===== src/rtl/rcu_wdt_rstgen.sv =====
// Watchdog reset generator: APB4-programmed down-counter that drives a fixed-width active-low reset request.
// Defining RCU_WDT_IRQ_EN adds the WARN/ISTAT registers and the wdt_irq_o early-warning output.
module rcu_wdt_rstgen #(
    parameter int          CNT_WIDTH  = 32,
    parameter int          PSCR_WIDTH = 16,
    parameter int          RST_CYC    = 16,
    parameter logic [31:0] FEED_KEY   = 32'h5A5A_A5A5
) (
    input  logic        clk_i,
    input  logic        rst_n_i,
    input  logic [31:0] apb_paddr_i,
    input  logic        apb_psel_i,
    input  logic        apb_penable_i,
    input  logic        apb_pwrite_i,
    input  logic [31:0] apb_pwdata_i,
    output logic [31:0] apb_prdata_o,
    output logic        apb_pready_o,
    output logic        apb_pslverr_o,
`ifdef RCU_WDT_IRQ_EN
    output logic        wdt_rst_n_o,
    output logic        wdt_irq_o
`else
    output logic        wdt_rst_n_o
`endif
);

    // state | meaning
    // IDLE  | counter held, waiting for EN 0->1
    // RUN   | counting down on prescaler ticks, FEED reloads
    // RST   | wdt_rst_n_o low for RST_CYC cycles, then reload
    typedef enum logic [1:0] {
        ST_IDLE = 2'd0,
        ST_RUN  = 2'd1,
        ST_RST  = 2'd2
    } state_t;

    localparam int RCW = (RST_CYC > 1) ? $clog2(RST_CYC) : 1;
    localparam logic [RCW-1:0]        RST_LAST = RCW'(RST_CYC - 1);
    localparam logic [RCW-1:0]        RC_ONE   = 1;
    localparam logic [CNT_WIDTH-1:0]  CNT_ONE  = 1;
    localparam logic [PSCR_WIDTH-1:0] PS_ONE   = 1;

    state_t                state, state_nxt;
    logic                  ctrl_en, ctrl_lock;
    logic [PSCR_WIDTH-1:0] pscr, pscnt;
    logic [CNT_WIDTH-1:0]  load, cnt;
    logic [RCW-1:0]        rst_cnt;
    logic                  rst_n_nxt;

    logic       wr_en, rd_en, mapped, feed_key_ok;
    logic [3:0] idx;
    logic       ctrl_we, pscr_we, load_we;
    logic       en_rise, en_off, en_eff, feed_ok;
    logic       in_idle, in_run, in_rst;
    logic       tick, expire, pulse_done, reload, dec;
    logic [31:0] rdata;
    logic       err;
    logic       unused_addr;

    assign wr_en       = apb_psel_i & apb_penable_i & apb_pwrite_i;
    assign rd_en       = apb_psel_i & apb_penable_i & ~apb_pwrite_i;
    assign idx         = apb_paddr_i[5:2];
    assign unused_addr = ^{apb_paddr_i[31:6], apb_paddr_i[1:0]};
    assign feed_key_ok = (apb_pwdata_i == FEED_KEY);

`ifdef RCU_WDT_IRQ_EN
    assign mapped = (idx <= 4'd6);
`else
    assign mapped = (idx <= 4'd4);
`endif

    assign ctrl_we = wr_en & (idx == 4'd0) & ~ctrl_lock;
    assign pscr_we = wr_en & (idx == 4'd1) & ~ctrl_lock;
    assign load_we = wr_en & (idx == 4'd2) & ~ctrl_lock;
    assign feed_ok = wr_en & (idx == 4'd3) & feed_key_ok;

    assign en_rise = ctrl_we & apb_pwdata_i[0] & ~ctrl_en;
    assign en_off  = ctrl_we & ~apb_pwdata_i[0];
    // a CTRL write landing on the last pulse cycle decides where the pulse exits to
    assign en_eff  = ctrl_we ? apb_pwdata_i[0] : ctrl_en;

    assign in_idle    = (state == ST_IDLE);
    assign in_run     = (state == ST_RUN);
    assign in_rst     = (state == ST_RST);
    assign tick       = in_run & (pscnt == '0);
    assign expire     = tick & (cnt == '0);
    assign pulse_done = in_rst & (rst_cnt == '0);
    assign reload     = (in_idle & en_rise) | (in_run & ~en_off & feed_ok) | pulse_done;
    assign dec        = in_run & ~en_off & ~feed_ok & tick & (cnt != '0);

    always_ff @(posedge clk_i or negedge rst_n_i) begin
        if (!rst_n_i) begin
            ctrl_en   <= 1'b0;
            ctrl_lock <= 1'b0;
            pscr      <= '0;
            load      <= '0;
        end else begin
            if (ctrl_we) begin
                ctrl_en   <= apb_pwdata_i[0];
                ctrl_lock <= apb_pwdata_i[1];
            end
            if (pscr_we) pscr <= apb_pwdata_i[PSCR_WIDTH-1:0];
            if (load_we) load <= apb_pwdata_i[CNT_WIDTH-1:0];
        end
    end

    always_ff @(posedge clk_i or negedge rst_n_i) begin
        if (!rst_n_i) state <= ST_IDLE;
        else          state <= state_nxt;
    end

    always_comb begin
        state_nxt = state;
        case (state)
            ST_IDLE: if (en_rise) state_nxt = ST_RUN;
            ST_RUN: begin
                if (en_off)                   state_nxt = ST_IDLE;
                else if (expire && !feed_ok)  state_nxt = ST_RST;
            end
            ST_RST:  if (rst_cnt == '0) state_nxt = en_eff ? ST_RUN : ST_IDLE;
            default: state_nxt = ST_IDLE;
        endcase
    end

    // reset request is a flop fed from next state so the pin never glitches
    always_comb begin
        rst_n_nxt = (state_nxt != ST_RST);
    end

    always_ff @(posedge clk_i or negedge rst_n_i) begin
        if (!rst_n_i) begin
            cnt         <= '0;
            pscnt       <= '0;
            rst_cnt     <= '0;
            wdt_rst_n_o <= 1'b1;
        end else begin
            wdt_rst_n_o <= rst_n_nxt;
            if (reload)   cnt <= load;
            else if (dec) cnt <= cnt - CNT_ONE;
            if (reload || tick) pscnt <= pscr;
            else if (in_run)    pscnt <= pscnt - PS_ONE;
            if (in_run && state_nxt == ST_RST)  rst_cnt <= RST_LAST;
            else if (in_rst && rst_cnt != '0)   rst_cnt <= rst_cnt - RC_ONE;
        end
    end

`ifdef RCU_WDT_IRQ_EN
    logic [CNT_WIDTH-1:0] warn;
    logic                 wf, wf_set, wf_clr;

    assign wf_set = dec & ((cnt - CNT_ONE) == warn);
    assign wf_clr = wr_en & (idx == 4'd6) & apb_pwdata_i[0];

    always_ff @(posedge clk_i or negedge rst_n_i) begin
        if (!rst_n_i) begin
            warn <= '0;
            wf   <= 1'b0;
        end else begin
            if (wr_en && idx == 4'd5 && !ctrl_lock) warn <= apb_pwdata_i[CNT_WIDTH-1:0];
            wf <= wf_set | (wf & ~wf_clr);
        end
    end

    assign wdt_irq_o = wf & ctrl_en;
`endif

    always_comb begin
        rdata = '0;
        case (idx)
            4'd0:    rdata = {30'd0, ctrl_lock, ctrl_en};
            4'd1:    rdata = 32'(pscr);
            4'd2:    rdata = 32'(load);
            4'd4:    rdata = 32'(cnt);
`ifdef RCU_WDT_IRQ_EN
            4'd5:    rdata = 32'(warn);
            4'd6:    rdata = {31'd0, wf};
`endif
            default: rdata = '0;
        endcase
    end

    always_comb begin
        err = 1'b0;
        if (rd_en) begin
            err = ~mapped;
        end else if (wr_en) begin
            case (idx)
                4'd0, 4'd1, 4'd2: err = ctrl_lock;
                4'd3:             err = ~feed_key_ok & ~in_idle;
`ifdef RCU_WDT_IRQ_EN
                4'd5:             err = ctrl_lock;
                4'd6:             err = 1'b0;
`endif
                default:          err = 1'b1;
            endcase
        end
    end

    assign apb_prdata_o  = rd_en ? rdata : 32'd0;
    assign apb_pslverr_o = err;
    assign apb_pready_o  = 1'b1;

endmodule

===== config.mk =====
export PLATFORM = asap7
export DESIGN_NAME = rcu_wdt_rstgen
export DESIGN_NICKNAME = d
export VERILOG_FILES = /design/src/rtl/rcu_wdt_rstgen.sv
export SDC_FILE = /design/constraint.sdc
export NUM_CORES = 1
export LEC_CHECK = 0
export BUFFER_PORTS_ARGS = -buffer_cell BUFx2_ASAP7_75t_R
export CAP_MARGIN = 20
export CORE_UTILIZATION = 55
export CORNER = BC
export DETAILED_ROUTE_END_ITERATION = 10
export PLACE_DENSITY = 0.78
export SETUP_SLACK_MARGIN = 15.0
export SLEW_MARGIN = 20
export SYNTH_ARGS = -nofsm -noshare
export SYNTH_HDL_FRONTEND = slang
export SYNTH_SLANG_ARGS = --single-unit
export TNS_END_PERCENT = 30

===== constraint.sdc =====
# times in ps, capacitances in fF
create_clock -name clk_i -period 340 [get_ports clk_i]
set_clock_uncertainty 10 [all_clocks]
set_input_delay 85 -clock clk_i [delete_from_list [all_inputs] [get_ports clk_i]]
set_output_delay 85 -clock clk_i [all_outputs]
set_load 5 [all_outputs]

===== asap7_excerpts/config.mk =====
# From asap7/config.mk (excerpt)
# A value set with ?= is a default, which the design's own settings replace.
export DONT_USE_CELLS          = *x1p*_ASAP7* *xp*_ASAP7*
export DONT_USE_CELLS          += SDF* ICG*
export MIN_ROUTING_LAYER       ?= M2
export MIN_CLK_ROUTING_LAYER   ?= M4
export MAX_ROUTING_LAYER       ?= M7

===== asap7_excerpts/tech.lef =====
# From asap7/lef/asap7_tech_1x_201209.lef (excerpt)
LAYER M1
  TYPE ROUTING ;
  DIRECTION VERTICAL ;
  PITCH 0.036 ;
  WIDTH 0.018 ;
END M1
LAYER M2
  TYPE ROUTING ;
  DIRECTION HORIZONTAL ;
  WIDTH 0.018 ;
  PITCH 0.045 0.036 ;
END M2
LAYER M3
  TYPE ROUTING ;
  DIRECTION VERTICAL ;
  PITCH 0.036 ;
  WIDTH 0.018 ;
END M3
LAYER M4
  TYPE ROUTING ;
  DIRECTION HORIZONTAL ;
  PITCH 0.048 ;
  WIDTH 0.024 ;
END M4
LAYER M5
  TYPE ROUTING ;
  DIRECTION VERTICAL ;
  PITCH 0.048 ;
  WIDTH 0.024 ;
END M5
LAYER M6
  TYPE ROUTING ;
  DIRECTION HORIZONTAL ;
  PITCH 0.064 ;
  WIDTH 0.032 ;
END M6
LAYER M7
  TYPE ROUTING ;
  DIRECTION VERTICAL ;
  PITCH 0.064 ;
  WIDTH 0.032 ;
  TYPE ROUTING ;
  DIRECTION VERTICAL ;
END M7
# From asap7/lef/asap7sc7p5t_28_R_1x_220121a.lef (excerpt)
SITE asap7sc7p5t
  CLASS CORE ;
  SIZE 0.054 BY 0.270 ;
END asap7sc7p5t

===== asap7_excerpts/setRC.tcl =====
# From asap7/setRC.tcl (excerpt)
# Resistance in kohm and capacitance in fF, per um of wire. Final timing uses extracted values instead.
set_layer_rc -layer M2 -resistance 4.62311E-02 -capacitance 1.84542E-01
set_layer_rc -layer M3 -resistance 3.63251E-02 -capacitance 1.53955E-01
set_layer_rc -layer M4 -resistance 2.03083E-02 -capacitance 1.89434E-01
set_layer_rc -layer M5 -resistance 1.93005E-02 -capacitance 1.71593E-01
set_layer_rc -layer M6 -resistance 1.18619E-02 -capacitance 1.76146E-01
set_layer_rc -layer M7 -resistance 1.25311E-02 -capacitance 1.47030E-01
set_wire_rc -signal -resistance 3.23151E-02 -capacitance 1.73323E-01
set_wire_rc -clock -resistance 5.13971E-02 -capacitance 1.44549E-01

===== asap7_excerpts/cells.lib =====
/* An excerpt, not the whole library; the values are those that the flow read. It holds, for a
   selection of cell families, the type with the most instances after synthesis of the first run.
   Some cells of the worst setup path after layout of the first run are included. Some of that
   path's arcs have their delay table, with only the index points near the path's slews and loads.
   Where several tables fit an arc's edges, the slowest sets its delay; tables that set no delay on
   this path are left out. The other tables are samples, cut to their first index points. Units and
   nominal conditions, the same in each file, are given once. Other cells, attributes and tables are
   omitted. */
/* asap7/lib/NLDM/asap7sc7p5t_AO_RVT_FF_nldm_211120.lib.gz */
library (asap7sc7p5t_AO_RVT_FF_nldm_211120) {
  delay_model : table_lookup;
  capacitive_load_unit (1,ff);
  leakage_power_unit : "1pW";
  time_unit : "1ps";
  voltage_unit : "1V";
  nom_temperature : 0;
  nom_voltage : 0.77;
  operating_conditions (PVT_0P77V_0C) {
    process : 1;
    temperature : 0;
    voltage : 0.77;
  }
  lu_table_template (delay_template_7x7_x1) {
    variable_1 : input_net_transition;
    variable_2 : total_output_net_capacitance;
  }
  cell (AO21x1_ASAP7_75t_R) {
    area : 0.08748;
    leakage_power () {
      value : 82.0151;
    }
    pin (Y) {
      direction : output;
      function : "(A1 * A2) + (B)";
    }
    pin (A1) {
      direction : input;
      capacitance : 0.620008;
      rise_capacitance : 0.620008;
      fall_capacitance : 0.611597;
    }
    pin (A2) {
      direction : input;
      capacitance : 0.634173;
      rise_capacitance : 0.634173;
      fall_capacitance : 0.634001;
    }
    pin (B) {
      direction : input;
      capacitance : 0.634463;
      rise_capacitance : 0.626818;
      fall_capacitance : 0.634463;
    }
  }
  cell (AO32x2_ASAP7_75t_R) {
    area : 0.13122;
    pin (Y) {
      direction : output;
      function : "(A1 * A2 * A3) + (B1 * B2)";
      timing () {
        related_pin : "B1";
        timing_sense : positive_unate;
        timing_type : combinational;
        when : "(A1 * A2 * !A3 * B2)";
        cell_fall (delay_template_7x7_x1) {
          index_1 ("5, 10, 20");
          index_2 ("1.44, 2.88");
          values ( \
            "25.5169, 28.3927", \
            "26.8453, 29.7192", \
            "29.7561, 32.6203" \
          );
        }
      }
    }
    pin (A1) {
      direction : input;
      capacitance : 0.561922;
      rise_capacitance : 0.557314;
      fall_capacitance : 0.561922;
    }
    pin (A2) {
      direction : input;
      capacitance : 0.469544;
      rise_capacitance : 0.469544;
      fall_capacitance : 0.466521;
    }
    pin (A3) {
      direction : input;
      capacitance : 0.517215;
      rise_capacitance : 0.517215;
      fall_capacitance : 0.513595;
    }
    pin (B1) {
      direction : input;
      capacitance : 0.487359;
      rise_capacitance : 0.487359;
      fall_capacitance : 0.487201;
    }
    pin (B2) {
      direction : input;
      capacitance : 0.443631;
      rise_capacitance : 0.443631;
      fall_capacitance : 0.438858;
    }
  }
}
/* asap7/lib/NLDM/asap7sc7p5t_INVBUF_RVT_FF_nldm_220122.lib.gz */
library (asap7sc7p5t_INVBUF_RVT_FF_nldm_211120) {
  lu_table_template (delay_template_7x7_x1) {
    variable_1 : input_net_transition;
    variable_2 : total_output_net_capacitance;
  }
  cell (BUFx6f_ASAP7_75t_R) {
    area : 0.1458;
    pin (Y) {
      direction : output;
      function : "A";
      timing () {
        related_pin : "A";
        timing_sense : positive_unate;
        timing_type : combinational;
        cell_rise (delay_template_7x7_x1) {
          index_1 ("5, 10, 20");
          index_2 ("2.88, 5.76, 11.52");
          values ( \
            "11.1796, 12.8783, 15.8158", \
            "12.7552, 14.4453, 17.3573", \
            "15.2904, 17.0001, 19.9247" \
          );
        }
      }
    }
    pin (A) {
      direction : input;
      capacitance : 1.33316;
      rise_capacitance : 1.33316;
      fall_capacitance : 1.32962;
    }
  }
  cell (INVx1_ASAP7_75t_R) {
    area : 0.04374;
    leakage_power () {
      value : 32.6162;
    }
    pin (Y) {
      direction : output;
      function : "!A";
    }
    pin (A) {
      direction : input;
      capacitance : 0.683716;
      rise_capacitance : 0.683678;
      fall_capacitance : 0.683716;
    }
  }
}
/* asap7/lib/NLDM/asap7sc7p5t_SIMPLE_RVT_FF_nldm_211120.lib.gz */
library (asap7sc7p5t_SIMPLE_RVT_FF_nldm_250407) {
  lu_table_template (delay_template_7x7) {
    variable_1 : input_net_transition;
    variable_2 : total_output_net_capacitance;
  }
  cell (AND2x2_ASAP7_75t_R) {
    area : 0.08748;
    cell_leakage_power : 91.3895;
    leakage_power () {
      value : 91.3895;
    }
    pin (Y) {
      direction : output;
      function : "(A * B)";
    }
    pin (A) {
      direction : input;
      capacitance : 0.565527;
      rise_capacitance : 0.565527;
      fall_capacitance : 0.554236;
    }
    pin (B) {
      direction : input;
      capacitance : 0.577011;
      rise_capacitance : 0.576139;
      fall_capacitance : 0.577011;
    }
  }
  cell (AND4x1_ASAP7_75t_R) {
    area : 0.10206;
    pin (Y) {
      direction : output;
      function : "(A * B * C * D)";
      timing () {
        related_pin : "C";
        timing_sense : positive_unate;
        timing_type : combinational;
        cell_rise (delay_template_7x7) {
          index_1 ("10, 20");
          index_2 ("0.72, 1.44, 2.88, 5.76");
          values ( \
            "21.9798, 24.868, 29.7015, 38.0986", \
            "23.4164, 26.2972, 31.1271, 39.5331" \
          );
        }
      }
      timing () {
        related_pin : "D";
        timing_sense : positive_unate;
        timing_type : combinational;
        cell_rise (delay_template_7x7) {
          index_1 ("5, 10");
          index_2 ("1.44, 2.88, 5.76");
          values ( \
            "24.4278, 29.2699, 37.665", \
            "25.022, 29.858, 38.2563" \
          );
        }
      }
    }
    pin (A) {
      direction : input;
      capacitance : 0.65759;
      rise_capacitance : 0.656388;
      fall_capacitance : 0.65759;
    }
    pin (B) {
      direction : input;
      capacitance : 0.613859;
      rise_capacitance : 0.613859;
      fall_capacitance : 0.603316;
    }
    pin (C) {
      direction : input;
      capacitance : 0.612111;
      rise_capacitance : 0.612111;
      fall_capacitance : 0.600632;
    }
    pin (D) {
      direction : input;
      capacitance : 0.630056;
      rise_capacitance : 0.630056;
      fall_capacitance : 0.617848;
    }
  }
  cell (NOR2x1_ASAP7_75t_R) {
    area : 0.08748;
    cell_leakage_power : 45.8729;
    leakage_power () {
      value : 45.8729;
    }
    pin (Y) {
      direction : output;
      function : "(!A * !B)";
    }
    pin (A) {
      direction : input;
      capacitance : 1.08944;
      rise_capacitance : 1.05275;
      fall_capacitance : 1.08944;
    }
    pin (B) {
      direction : input;
      capacitance : 1.10419;
      rise_capacitance : 1.10419;
      fall_capacitance : 1.10223;
    }
  }
  cell (OR3x1_ASAP7_75t_R) {
    area : 0.08748;
    pin (Y) {
      direction : output;
      function : "(A) + (B) + (C)";
      timing () {
        related_pin : "B";
        timing_sense : positive_unate;
        timing_type : combinational;
        cell_fall (delay_template_7x7) {
          index_1 ("5, 10");
          index_2 ("0.72, 1.44");
          values ( \
            "19.2169, 21.7814", \
            "20.2748, 22.8326" \
          );
        }
      }
    }
    pin (A) {
      direction : input;
      capacitance : 0.653695;
      rise_capacitance : 0.653695;
      fall_capacitance : 0.652467;
    }
    pin (B) {
      direction : input;
      capacitance : 0.613187;
      rise_capacitance : 0.60146;
      fall_capacitance : 0.613187;
    }
    pin (C) {
      direction : input;
      capacitance : 0.646268;
      rise_capacitance : 0.633163;
      fall_capacitance : 0.646268;
    }
  }
}
/* asap7/lib/NLDM/asap7sc7p5t_SEQ_RVT_FF_nldm_220123.lib */
library (asap7sc7p5t_SEQ_RVT_FF_nldm_220123) {
  power_lut_template (passive_power_template_7x1) {
    variable_1 : input_transition_time;
  }
  cell (DFFASRHQNx1_ASAP7_75t_R) {
    area : 0.37908;
    leakage_power () {
      value : 190.671;
    }
    pin (QN) {
      direction : output;
      function : "IQN";
    }
    pin (CLK) {
      direction : input;
      capacitance : 0.503152;
      rise_capacitance : 0.503152;
      fall_capacitance : 0.502958;
      internal_power () {
        when : "(!D * !RESETN * !SETN * !QN)";
        rise_power (passive_power_template_7x1) {
          index_1 ("5, 10");
          values ( \
            "0.3345, 0.32966" \
          );
        }
      }
    }
    pin (D) {
      direction : input;
      capacitance : 0.623429;
      rise_capacitance : 0.623429;
      fall_capacitance : 0.620511;
    }
    pin (RESETN) {
      direction : input;
      capacitance : 0.802909;
      rise_capacitance : 0.802909;
      fall_capacitance : 0.800303;
    }
    pin (SETN) {
      direction : input;
      capacitance : 1.16446;
      rise_capacitance : 1.16211;
      fall_capacitance : 1.16446;
    }
    ff (IQN,IQNN) {
      clear : "!SETN";
      clocked_on : "CLK";
      next_state : "!D";
      preset : "!RESETN";
    }
  }
}

---- Cells and area after synthesis of the first run, for the excerpt's cell types ----
instances and area
  cell                           number  area of all instances (µm²)
  DFFASRHQNx1                    105     39.803
  AO21x1                         85      7.436
  NOR2x1                         69      6.036
  INVx1                          46      2.012
  AND2x2                         40      3.499
  AND4x1                         23      2.347
  OR3x1                          12      1.050
  BUFx6f                         4       0.583
  types not in the excerpt (29)  297     33.126
  all cells                      681     95.893

---- Cell delays on the worst setup path of the routed design of the first run ----
Loads are pin plus wire capacitance. Wire resistance can move a delay away from a plain table lookup.
start of the path
  kind .................................... in2out
  arrival at the input port ............... 85.0 ps
arc by arc
  cell     timing arc  edge in and out  input wire delay (ps)  slew at the input (ps)  fanout  output load (fF)  cell delay (ps)  arrival at the output (ps)
  BUFx6f   A -> Y      rise -> rise     0.1                    0.3                     2       1.81              9.0              94.1
  AND4x1   D -> Y      rise -> rise     0.1                    5.1                     1       1.81              25.6             119.9
  AND5x1   A -> Y      rise -> rise     0.3                    17.1                    1       1.19              29.0             149.1
  AND4x1   C -> Y      rise -> rise     0.2                    14.7                    2       2.24              28.1             177.4
  AOI21x1  B -> Y      rise -> fall     0.2                    19.7                    1       1.07              9.1              186.7
  AND3x1   B -> Y      fall -> fall     0.2                    14.4                    1       0.96              14.3             201.2
  OR3x1    B -> Y      fall -> fall     0.1                    7.5                     1       0.90              20.4             221.7
  AO32x2   B1 -> Y     fall -> fall     0.1                    9.4                     1       1.68              27.1             248.9
  BUFx6f   A -> Y      fall -> fall     0.2                    12.0                    1       5.18              15.1             264.1
end of the path
  arrival time ............................ 264.6 ps
  data required time ...................... 245.0 ps
  setup slack ............................. -19.6 ps

==> results.py, run 1 <==
metrics = {
    "route": {
        "routed_wl_um": 2230,
        "postRouteAntennaNets": 0,
        "wl_per_cell_um": 2.29,
        "wl_m2_um": 768,
        "drc": 0,
        "m4WireLength_um": 297,
        "avgViaCountPerCell": 7.74,
        "num_vias": 7519,
        "first_pass_iters": 4,
        "drtIter0Drc": 179,
        "wl_m3_um": 1100,
    },
    "floorplanning": {
        "placement_rows": 48,
        "core_area_um2": 171,
        "die_area_um2": 231,
        "pin_count": 104,
        "start_util_pct": 56.2,
        "die_y_um": 15.2,
        "fp.dieW_um": 15.2,
    },
    "sta": {
        "fin_crit_sh_pct": 106,
        "relSlewSlack_pct": 66.1,
        "min_period_ps": 360,
        "setup_viol": 1,
        "timing.final.ws_setup_ps": -19.6,
        "tightest_slew_ps": 109,
        "hold_viol_final": 0,
        "drv_slew": 0,
        "rsz0062_at_grt": "yes",
        "max_freq_ghz": 2.78,
    },
    "grt": {
        "grt.m2_usage_pct": 27.8,
        "grt_pass1_wl_um": 3510,
        "gr-usage-all-layers_pct": 11.8,
        "use_m3_pct": 24.0,
        "grt.busiest_layer": "M2",
        "grt_pass1_vias": 6938,
        "grt_max_degree": 44,
        "use_m4_pct": 3.11,
        "overflow": 0,
    },
    "worst_setup_path": {
        "crit_path_end_kind": "output pin",
        "cp.arrival_ps": 265,
        "crit_fanout": 2,
        "critPathLaunchType": "primary input",
        "required_ps": 245,
        "crit_type": "primary input to output pin",
    },
    "place": {
        "place_ws_ps": -21.9,
        "dp.final_hpwl_um": 1690,
        "port_buffers": 74,
        "dpl_cell_area_um2": 109,
        "finalWeightedCongestion": 0.617,
    },
    "synth": {
        "synth_top_area_cell": "DFFASRHQNx1",
        "syn_inst": 681,
        "async_flop_share_pct": 100,
        "ys_ff_latch": 105,
        "yosysUniqueCellTypes": 37,
        "yosysWarnings": 1,
        "yosys_most_used_dff": "DFFASRHQNx1",
        "syn-cell-area_um2": 95.9,
        "synth_seq_area_share_pct": 41.5,
        "synth_top_area_share_pct": 41.5,
        "synth.area.top_cells": "DFFASRHQNx1, AO21x1, NOR2x1",
        "syn_area_per_cell_um2": 0.141,
    },
    "finish": {
        "ff_latch_area_um2": 39.8,
        "fillers": 923,
        "final_core_util_pct": 65.5,
        "syn2layout_area_growth_pct": 16.7,
        "nNetsFinal": 941,
        "drive_gt1_share_pct": 28.8,
        "multi_input_area_um2": 49.8,
        "diodes": 0,
        "postLayoutCellArea_um2": 112,
    },
    "clock_network": {
        "holdBufCountCts": 0,
        "cts_tree": "done",
        "cts-buffers-inserted": 9,
        "cts.clk_slew.worst_paths_ps": 23,
        "cts.sinks": 105,
        "clk_path_buf_depth": 2,
        "cts_root_buf": "BUFx4",
        "h-tree-depth": 3,
        "clk_latency_ps": 51,
    },
    "power": {
        "pwr-share-comb_pct": 23.8,
        "intPower_mw": 0.747,
        "sw_frac_of_total_pct": 34.3,
        "peakVddDrop_mv": 3.23,
        "powerDensity_nw_per_um2": 10200,
        "p_switching_mw": 0.389,
        "p_clk_share_pct": 22.6,
        "p_leak_nw": 63.4,
        "seq_power_share_pct": 53.6,
        "fin_total_pwr_mw": 1.14,
    },
    "flow_run": {
        "maxCapViolCount": 0,
    },
    "outcome": {
        "violations": "setup timing",
        "status": "finished with violations",
    },
    "worst_hold_path": {
        "holdCritPathClass": "flop to flop",
    },
}
## critical path, stage by stage
cell and delay (ps):
BUFx6f 9, AND4x1 26, AND5x1 29, AND4x1 28, AOI21x1 9, AND3x1 14, OR3x1 20, AO32x2 27
BUFx6f 15
## power by group through the flow
stage | combinational [mW] | clock (mW) | sequential (mW)
floorplan | 0.232 | 0 | 0.594
global placement | 0.260 | 0 | 0.618
detailed placement | 0.265 | 0 | 0.620
CTS | 0.267 | 0.256 | 0.608
global route | 0.283 | 0.270 | 0.614
finish | 0.271 | 0.257 | 0.609
## stage by stage
stage	setup TNS, ps	hold WS [ps]	std cells
finish	-19.6	29.8	972
global route	-21.3	29.9	972
CTS	-18.7	29.5	970
detailed placement	-21.9	29.0	955
global placement	-20.2	28.2	955
floorplan	0	27.1	786
## repair_timing
item	CTS	global route
pin swaps	6	8
setup buffers	0	1
cloned	0	1
gates resized for setup	13	28
endpoints found under the setup margin	4	31
## area by class of cell
cell class              instances  area share, %
flip-flops and latches        105           35.6
clock inverters                 4          0.300
clock buffers                  11           1.13
well taps                      96           2.50
multi-input cells             477           44.5
repair buffers                127           10.1
tie cells                     106           4.14
inverters                      46           1.81
## cells in the final DEF (no fill, tap or decap), drive strengths merged, types with 5 or more instances in the layout
cell type	n
BUF	138
TIEHI	106
DFFASRHQN	105
AO21	86
NOR2	70
INV	50
AND2	40
AND3	33
OAI22	30
AOI21	30
OA21	25
AND4	25
NAND2	23
OAI21	16
OA222	14
AO32	14
OR3	12
OR2	9
AND5	9
AO22	7
OR4	7
AO221	6
XNOR2	6
XOR2	5
## cell usage after synthesis, types with 2 or more instances
cell	n
OR2x2	9
AO22x1	7
OAI22x1	30
AND4x2	2
AOI21x1	30
INVx1	46
OA211x2	3
OR3x1	12
DFFASRHQNx1	105
AND5x1	9
XNOR2x2	6
BUFx2	39
OR4x1	7
OR5x1	2
AND4x1	23
AO221x1	6
NOR2x1	69
OA21x2	25
NAND2x1	23
OAI21x1	16
XOR2x2	5
BUFx3	6
AO32x1	14
AO21x1	85
AND2x2	40
OA222x2	14
BUFx6f	4
NAND3x1	2
AND3x1	32
BUFx4f	3
## kinds of logic (layout without fill, tap and decap cells)
kind of cell    Yosys count  in the layout  share of synthesized area, %
compound gates          233            233                          27.5
simple gates            233            233                          22.5
flops                   105            105                          41.5
buf+inv                  98            188                          6.58
xor+xnor                 11             11                          1.84
other cells               1            106                        0.0456
## worst paths after layout
path / start / to / slack (ps) / cells past startpoint
worst max-delay path: apb_pwdata_i[8] / apb_pslverr_o / -20 / 9
worst min-delay path: pscnt[6] / pscnt[6] / 30 / 1
worst max register to register: pscnt[0] / cnt[29] / 44 / 9
worst min register to register: pscnt[6] / pscnt[6] / 30 / 1
max in group asynchronous: rst_n_i / load[20] / 208 / 2
min in group asynchronous: rst_n_i / pscnt[6] / 32 / 1
## metal layers
layer  vias up  part of all wire, %
M1        2724                    -
M6           0                    0
M5           0                  2.6
M4          52                   13
M7           -                    0
M2        4106                   34
M3         637                   50
## registers in the layout (all words and copies together) (netlist names)
name         flops
state            2
rst_cnt          4
wdt_rst_n_o      1
pscr            16
ctrl_lock        1
load            32
ctrl_en          1
cnt             32
pscnt           16
Power figures use the tool's default switching activity.
==> run 2: changes to the inputs <==
--- a/config.mk
+++ b/config.mk
@@ -7,10 +7,10 @@
 export LEC_CHECK = 0
 export BUFFER_PORTS_ARGS = -buffer_cell BUFx2_ASAP7_75t_R
 export CAP_MARGIN = 20
-export CORE_UTILIZATION = 55
+export CORE_UTILIZATION = 59
 export CORNER = BC
 export DETAILED_ROUTE_END_ITERATION = 10
-export PLACE_DENSITY = 0.78
+export PLACE_DENSITY = 0.83
 export SETUP_SLACK_MARGIN = 15.0
 export SLEW_MARGIN = 20
 export SYNTH_ARGS = -nofsm -noshare
==> results.py, run 2 (synthesis results as in run 1) <==
metrics = {
    "outcome": {
        "status": "finished with violations",
        "violations": "setup timing",
    },
    "power": {
        "powerDensity_nw_per_um2": 10600,
        "fin_total_pwr_mw": 1.17,
        "p_leak_nw": 62.2,
        "peakVddDrop_mv": 3.53,
    },
    "clock_network": {
        "h-tree-depth": 3,
        "cts.clk_slew.worst_paths_ps": 23,
        "holdBufCountCts": 0,
        "cts_setup_buffers": 0,
        "clk_path_buf_depth": 2,
        "cts_tree": "done",
        "clk_latency_ps": 52,
        "cts-buffers-inserted": 9,
        "cts.sinks": 105,
        "cts_root_buf": "BUFx4",
    },
    "finish": {
        "fillers": 802,
        "postLayoutCellArea_um2": 111,
        "drive_gt1_share_pct": 27.8,
        "syn2layout_area_growth_pct": 15.6,
        "final_cell_mix": "TIEHIx1, DFFASRHQNx1, AO21x1",
        "reg_top3": "cnt x32, load x32",
        "nNetsFinal": 930,
        "layout_commonest_cell": "TIEHIx1",
        "final_core_util_pct": 70.4,
        "diodes": 0,
    },
    "worst_setup_path": {
        "rr_worst_depth": 8,
        "required_ps": 245,
        "cp_top_family": "simple AND/OR/NAND/NOR gates",
        "cp_num_buf_inv": 2,
        "slowest_delay_ps": 28,
        "critPathSlowestCell": "AND5x1",
        "path_cells": "BUFx6f > AND4x1 > AND5x1 > AND4x1 > AOI21x1 > AND3x1 > OR3x1 > AO32x2 > BUFx6f",
        "crit_path_end_kind": "output pin",
        "crit_type": "primary input to output pin",
        "reg2reg_from": "pscnt[0]",
        "crit_fanout": 2,
        "r2r-end": "cnt[26]",
        "r2r_slack_ps": 34,
        "cp.arrival_ps": 261,
        "critPathLaunchType": "primary input",
    },
    "sta": {
        "max_freq_ghz": 2.81,
        "tightest_slew_ps": 105,
        "drv_slew": 0,
        "hold_viol_final": 0,
        "fin_crit_sh_pct": 105,
        "rsz0062_at_grt": "yes",
        "setup_viol": 1,
        "timing.final.ws_setup_ps": -16.5,
        "hold_slack_ps": 30.4,
        "fin_setup_tns_ps": -16.5,
        "min_period_ps": 356,
        "relSlewSlack_pct": 67.3,
    },
    "place": {
        "port_buffers": 74,
        "finalWeightedCongestion": 0.608,
        "dp.final_hpwl_um": 1660,
        "dpl_cell_area_um2": 108,
    },
    "floorplanning": {
        "die_y_um": 14.7,
        "pin_count": 104,
        "start_util_pct": 60.8,
        "core_area_um2": 158,
        "placement_rows": 46,
        "fp.dieW_um": 14.7,
        "die_area_um2": 218,
    },
    "grt": {
        "gr-usage-all-layers_pct": 12.5,
        "grt_pass1_vias": 6883,
        "grt_max_degree": 56,
        "overflow": 0,
        "grt_pass1_wl_um": 3460,
    },
    "worst_hold_path": {
        "holdCritPathClass": "flop to flop",
        "holdPathStages": 1,
        "min_from": "pscnt[6]",
        "min_to": "pscnt[6]",
    },
    "route": {
        "avgViaCountPerCell": 7.86,
        "drc": 0,
        "num_vias": 7529,
        "wl_per_cell_um": 2.30,
        "routed_wl_um": 2200,
        "wl_m3_um": 1120,
        "drtIter0Drc": 265,
        "wl_m2_um": 710,
        "postRouteAntennaNets": 0,
        "first_pass_iters": 4,
        "m4WireLength_um": 318,
    },
    "flow_run": {
        "maxCapViolCount": 0,
    },
}
run 2: final cells by class:
| class | instances | area (um2) | area share [%] |
|---|---|---|---|
| multi-input cells | 477 | 49.8 | 44.9 |
| flip-flops and latches | 105 | 39.8 | 35.9 |
| repair buffers | 116 | 10.0 | 9.03 |
| tie cells | 106 | 4.64 | 4.18 |
| well taps | 92 | 2.68 | 2.42 |
| inverters | 46 | 2.01 | 1.81 |
| clock buffers | 12 | 1.62 | 1.46 |
| clock inverters | 4 | 0.365 | 0.329 |
run 2: worst max-delay path by stage:
stage	startpoint	end	slack, ps	depth (start not counted)
after floorplan	apb_pwdata_i[8]	apb_pslverr_o	4	8
after global placement	apb_pwdata_i[8]	apb_pslverr_o	-20	9
after detailed placement	apb_pwdata_i[5]	apb_pslverr_o	-19	9
after CTS	apb_pwdata_i[8]	apb_pslverr_o	-14	9
after global routing	apb_pwdata_i[8]	apb_pslverr_o	-21	9
final	apb_pwdata_i[8]	apb_pslverr_o	-16	9
run 2: repair_timing:
item	CTS	global route
setup endpoints to repair	1	28
gates cloned	0	1
resized for setup	14	10
pin swaps	5	1
run 2: through the flow:
step | setup WS [ps] | cells
detailed placement | -19.2 | 941
global route | -21.4 | 958
CTS | -14.4 | 957
global placement | -19.9 | 941
finish | -16.5 | 958
floorplan | 3.80 | 786
run 2: layer usage:
layer	vias up	track usage, %	share of wire (%)
M7	-	0	0
M6	0	0	0
M5	0	2.57	2.5
M4	60	3.72	14
M3	644	25.3	51
M2	4122	29.7	32
M1	2703	-	-
run 2: power breakdown:
part	internal (mW)	switching (mW)	leakage [nW]	total, mW
Clock	0.132	0.163	1.65	0.295
Combinational	0.142	0.127	47.7	0.269
Sequential	0.506	0.104	12.8	0.610
==> run 3: changes to the inputs <==
--- a/config.mk
+++ b/config.mk
@@ -10,9 +10,9 @@
 export CORE_UTILIZATION = 59
 export CORNER = BC
 export DETAILED_ROUTE_END_ITERATION = 10
+export GPL_TIMING_DRIVEN = 0
 export PLACE_DENSITY = 0.83
 export SETUP_SLACK_MARGIN = 15.0
-export SLEW_MARGIN = 20
 export SYNTH_ARGS = -nofsm -noshare
 export SYNTH_HDL_FRONTEND = slang
 export SYNTH_SLANG_ARGS = --single-unit
==> results.py, run 3 (synthesis results as in run 1) <==
metrics = {
    "power": {
        "sw_frac_of_total_pct": 33.4,
        "powerDensity_nw_per_um2": 10300,
        "fin_total_pwr_mw": 1.17,
        "pwr-share-comb_pct": 25.0,
        "intPower_mw": 0.778,
        "p_switching_mw": 0.390,
        "peakVddDrop_mv": 3.32,
        "seq_power_share_pct": 51.6,
        "p_leak_nw": 65.3,
        "p_clk_share_pct": 23.4,
    },
    "clock_network": {
        "h-tree-depth": 3,
        "cts_root_buf": "BUFx4",
        "cts.sinks": 105,
        "holdBufCountCts": 0,
        "cts-buffers-inserted": 9,
        "cts.clk_slew.worst_paths_ps": 23,
        "clk_latency_ps": 51,
        "clk_path_buf_depth": 2,
        "cts_tree": "done",
    },
    "grt": {
        "gr-usage-all-layers_pct": 13.6,
        "overflow": 0,
        "grt_pass1_wl_um": 3680,
        "grt_pass1_vias": 6899,
        "grt_max_degree": 40,
    },
    "worst_setup_path": {
        "worst_path_most_repeated_cell": "AND4x1",
        "critPathLaunchType": "primary input",
        "crit_fanout": 2,
        "critPathSlowestCell": "AND5x1",
        "cp.arrival_ps": 264,
        "reg2reg_from": "cnt[3]",
        "path_cells": "BUFx12f > AND4x1 > AND5x1 > AND4x1 > BUFx3 > AOI21x1 > AND3x1 > OR3x1 > AO32x2 > BUFx6f",
        "crit_type": "primary input to output pin",
        "rr_worst_depth": 9,
        "required_ps": 245,
        "slowest_delay_ps": 28,
        "r2r_slack_ps": 45,
        "r2r-end": "cnt[29]",
        "crit_path_end_kind": "output pin",
    },
    "floorplanning": {
        "core_area_um2": 158,
        "fp.dieW_um": 14.7,
        "die_area_um2": 218,
        "die_y_um": 14.7,
        "start_util_pct": 60.8,
        "placement_rows": 46,
        "pin_count": 104,
    },
    "route": {
        "avgViaCountPerCell": 8.09,
        "wl_per_cell_um": 2.47,
        "postRouteAntennaNets": 0,
        "num_vias": 7867,
        "first_pass_iters": 4,
        "routed_wl_um": 2410,
        "drc": 0,
        "drtIter0Drc": 316,
    },
    "sta": {
        "relSlewSlack_pct": 62.7,
        "timing.final.ws_setup_ps": -18.9,
        "setup_viol": 1,
        "drv_slew": 0,
        "max_freq_ghz": 2.79,
        "rsz0062_at_grt": "yes",
        "min_period_ps": 359,
        "hold_viol_final": 0,
        "fin_crit_sh_pct": 106,
        "fin_setup_tns_ps": -18.9,
        "tightest_slew_ps": 119,
    },
    "place": {
        "dp.final_hpwl_um": 1830,
        "finalWeightedCongestion": 0.619,
        "port_buffers": 72,
    },
    "outcome": {
        "violations": "setup timing",
        "status": "finished with violations",
    },
    "finish": {
        "fillers": 811,
        "nNetsFinal": 945,
        "final_cell_mix": "TIEHIx1, DFFASRHQNx1, BUFx2",
        "ff_latch_area_um2": 39.8,
        "reg_top3": "cnt x32, load x32",
        "diodes": 0,
        "multi_input_area_um2": 49.8,
        "drive_gt1_share_pct": 29.3,
        "syn2layout_area_growth_pct": 17.9,
        "layout_commonest_cell": "TIEHIx1",
    },
    "worst_hold_path": {
        "min_from": "pscnt[3]",
        "min_to": "pscnt[3]",
        "holdPathStages": 1,
        "holdCritPathClass": "flop to flop",
    },
    "flow_run": {
        "maxCapViolCount": 0,
    },
}
[run 3: cell count changes in the layout (fill, tap and decap cells not counted), sizes merged]
| cell | before | now |
|---|---|---|
| BUF | 128 | 146 |
| INV | 50 | 47 |
[run 3: how the worst max path moves through the flow]
| stage | from | to | depth (start not counted) |
|---|---|---|---|
| floorplan | apb_pwdata_i[8] | apb_pslverr_o | 8 |
| global placement | apb_pwdata_i[0] | apb_pslverr_o | 10 |
| detailed placement | apb_pwdata_i[0] | apb_pslverr_o | 10 |
| CTS | apb_pwdata_i[25] | apb_pslverr_o | 10 |
| global route | apb_pwdata_i[25] | apb_pslverr_o | 10 |
| finish | apb_pwdata_i[25] | apb_pslverr_o | 10 |
[run 3: what timing repair did]
action / in CTS / in global routing
pin swaps: 7 / 6
gates resized for setup: 38 / 18
endpoints found under the hold margin: 0 / 0
setup endpoints to repair: 33 / 33
setup buffers: 4 / 1
[run 3: area by class of cell]
| type | count | share of cell area, % |
|---|---|---|
| Multi-Input combinational cell | 477 | 44.1 |
| Sequential cell | 105 | 35.2 |
| Timing Repair Buffer | 79 | 6.49 |
| Buffer | 52 | 4.42 |
| Tie cell | 106 | 4.10 |
| Tap cell | 92 | 2.37 |
| Inverter | 46 | 1.78 |
| Clock buffer | 15 | 1.48 |
| Clock inverter | 1 | 0.0774 |
[run 3: routing by layer]
metal	global-route usage (%)	wire length [um]	vias up
M1	-	-	2733
M2	33.7	777	4258
M3	26.4	1160	818
M4	4.22	412	58
M5	2.82	56	0
M6	0	0	0
M7	0	0	-
[run 3: power groups by stage]
stage | clock network [mW] | registers (mW) | logic (mW)
3_3_place_gp | 0 | 0.613 | 0.271
5_1_grt | 0.284 | 0.605 | 0.303
3_5_place_dp | 0 | 0.612 | 0.280
6_report | 0.274 | 0.602 | 0.292
4_1_cts | 0.272 | 0.600 | 0.286
2_1_floorplan | 0 | 0.594 | 0.232
[run 3: through the flow]
| stage | area (um2) | setup WS (ps) | hold slack [ps] | cells | utilization, % |
|---|---|---|---|---|---|
| 2_1_floorplan | 101 | 3.80 | 27.1 | 786 | - |
| 3_3_place_gp | 108 | -37.2 | 28.5 | 950 | 68.8 |
| 3_5_place_dp | 109 | -37.9 | 29.2 | 952 | 69.2 |
| 4_1_cts | 112 | -19.9 | 30.1 | 972 | 71.3 |
| 5_1_grt | 113 | -21.0 | 31.6 | 973 | 71.7 |
| 6_report | 113 | -18.9 | 30.7 | 973 | 71.7 |
[run 3: worst max-delay path: cells and delay by family]
kind | cells | cell delay [ps]
compound gates | 2 | 32
buf+inv | 3 | 38
simple gates | 5 | 107
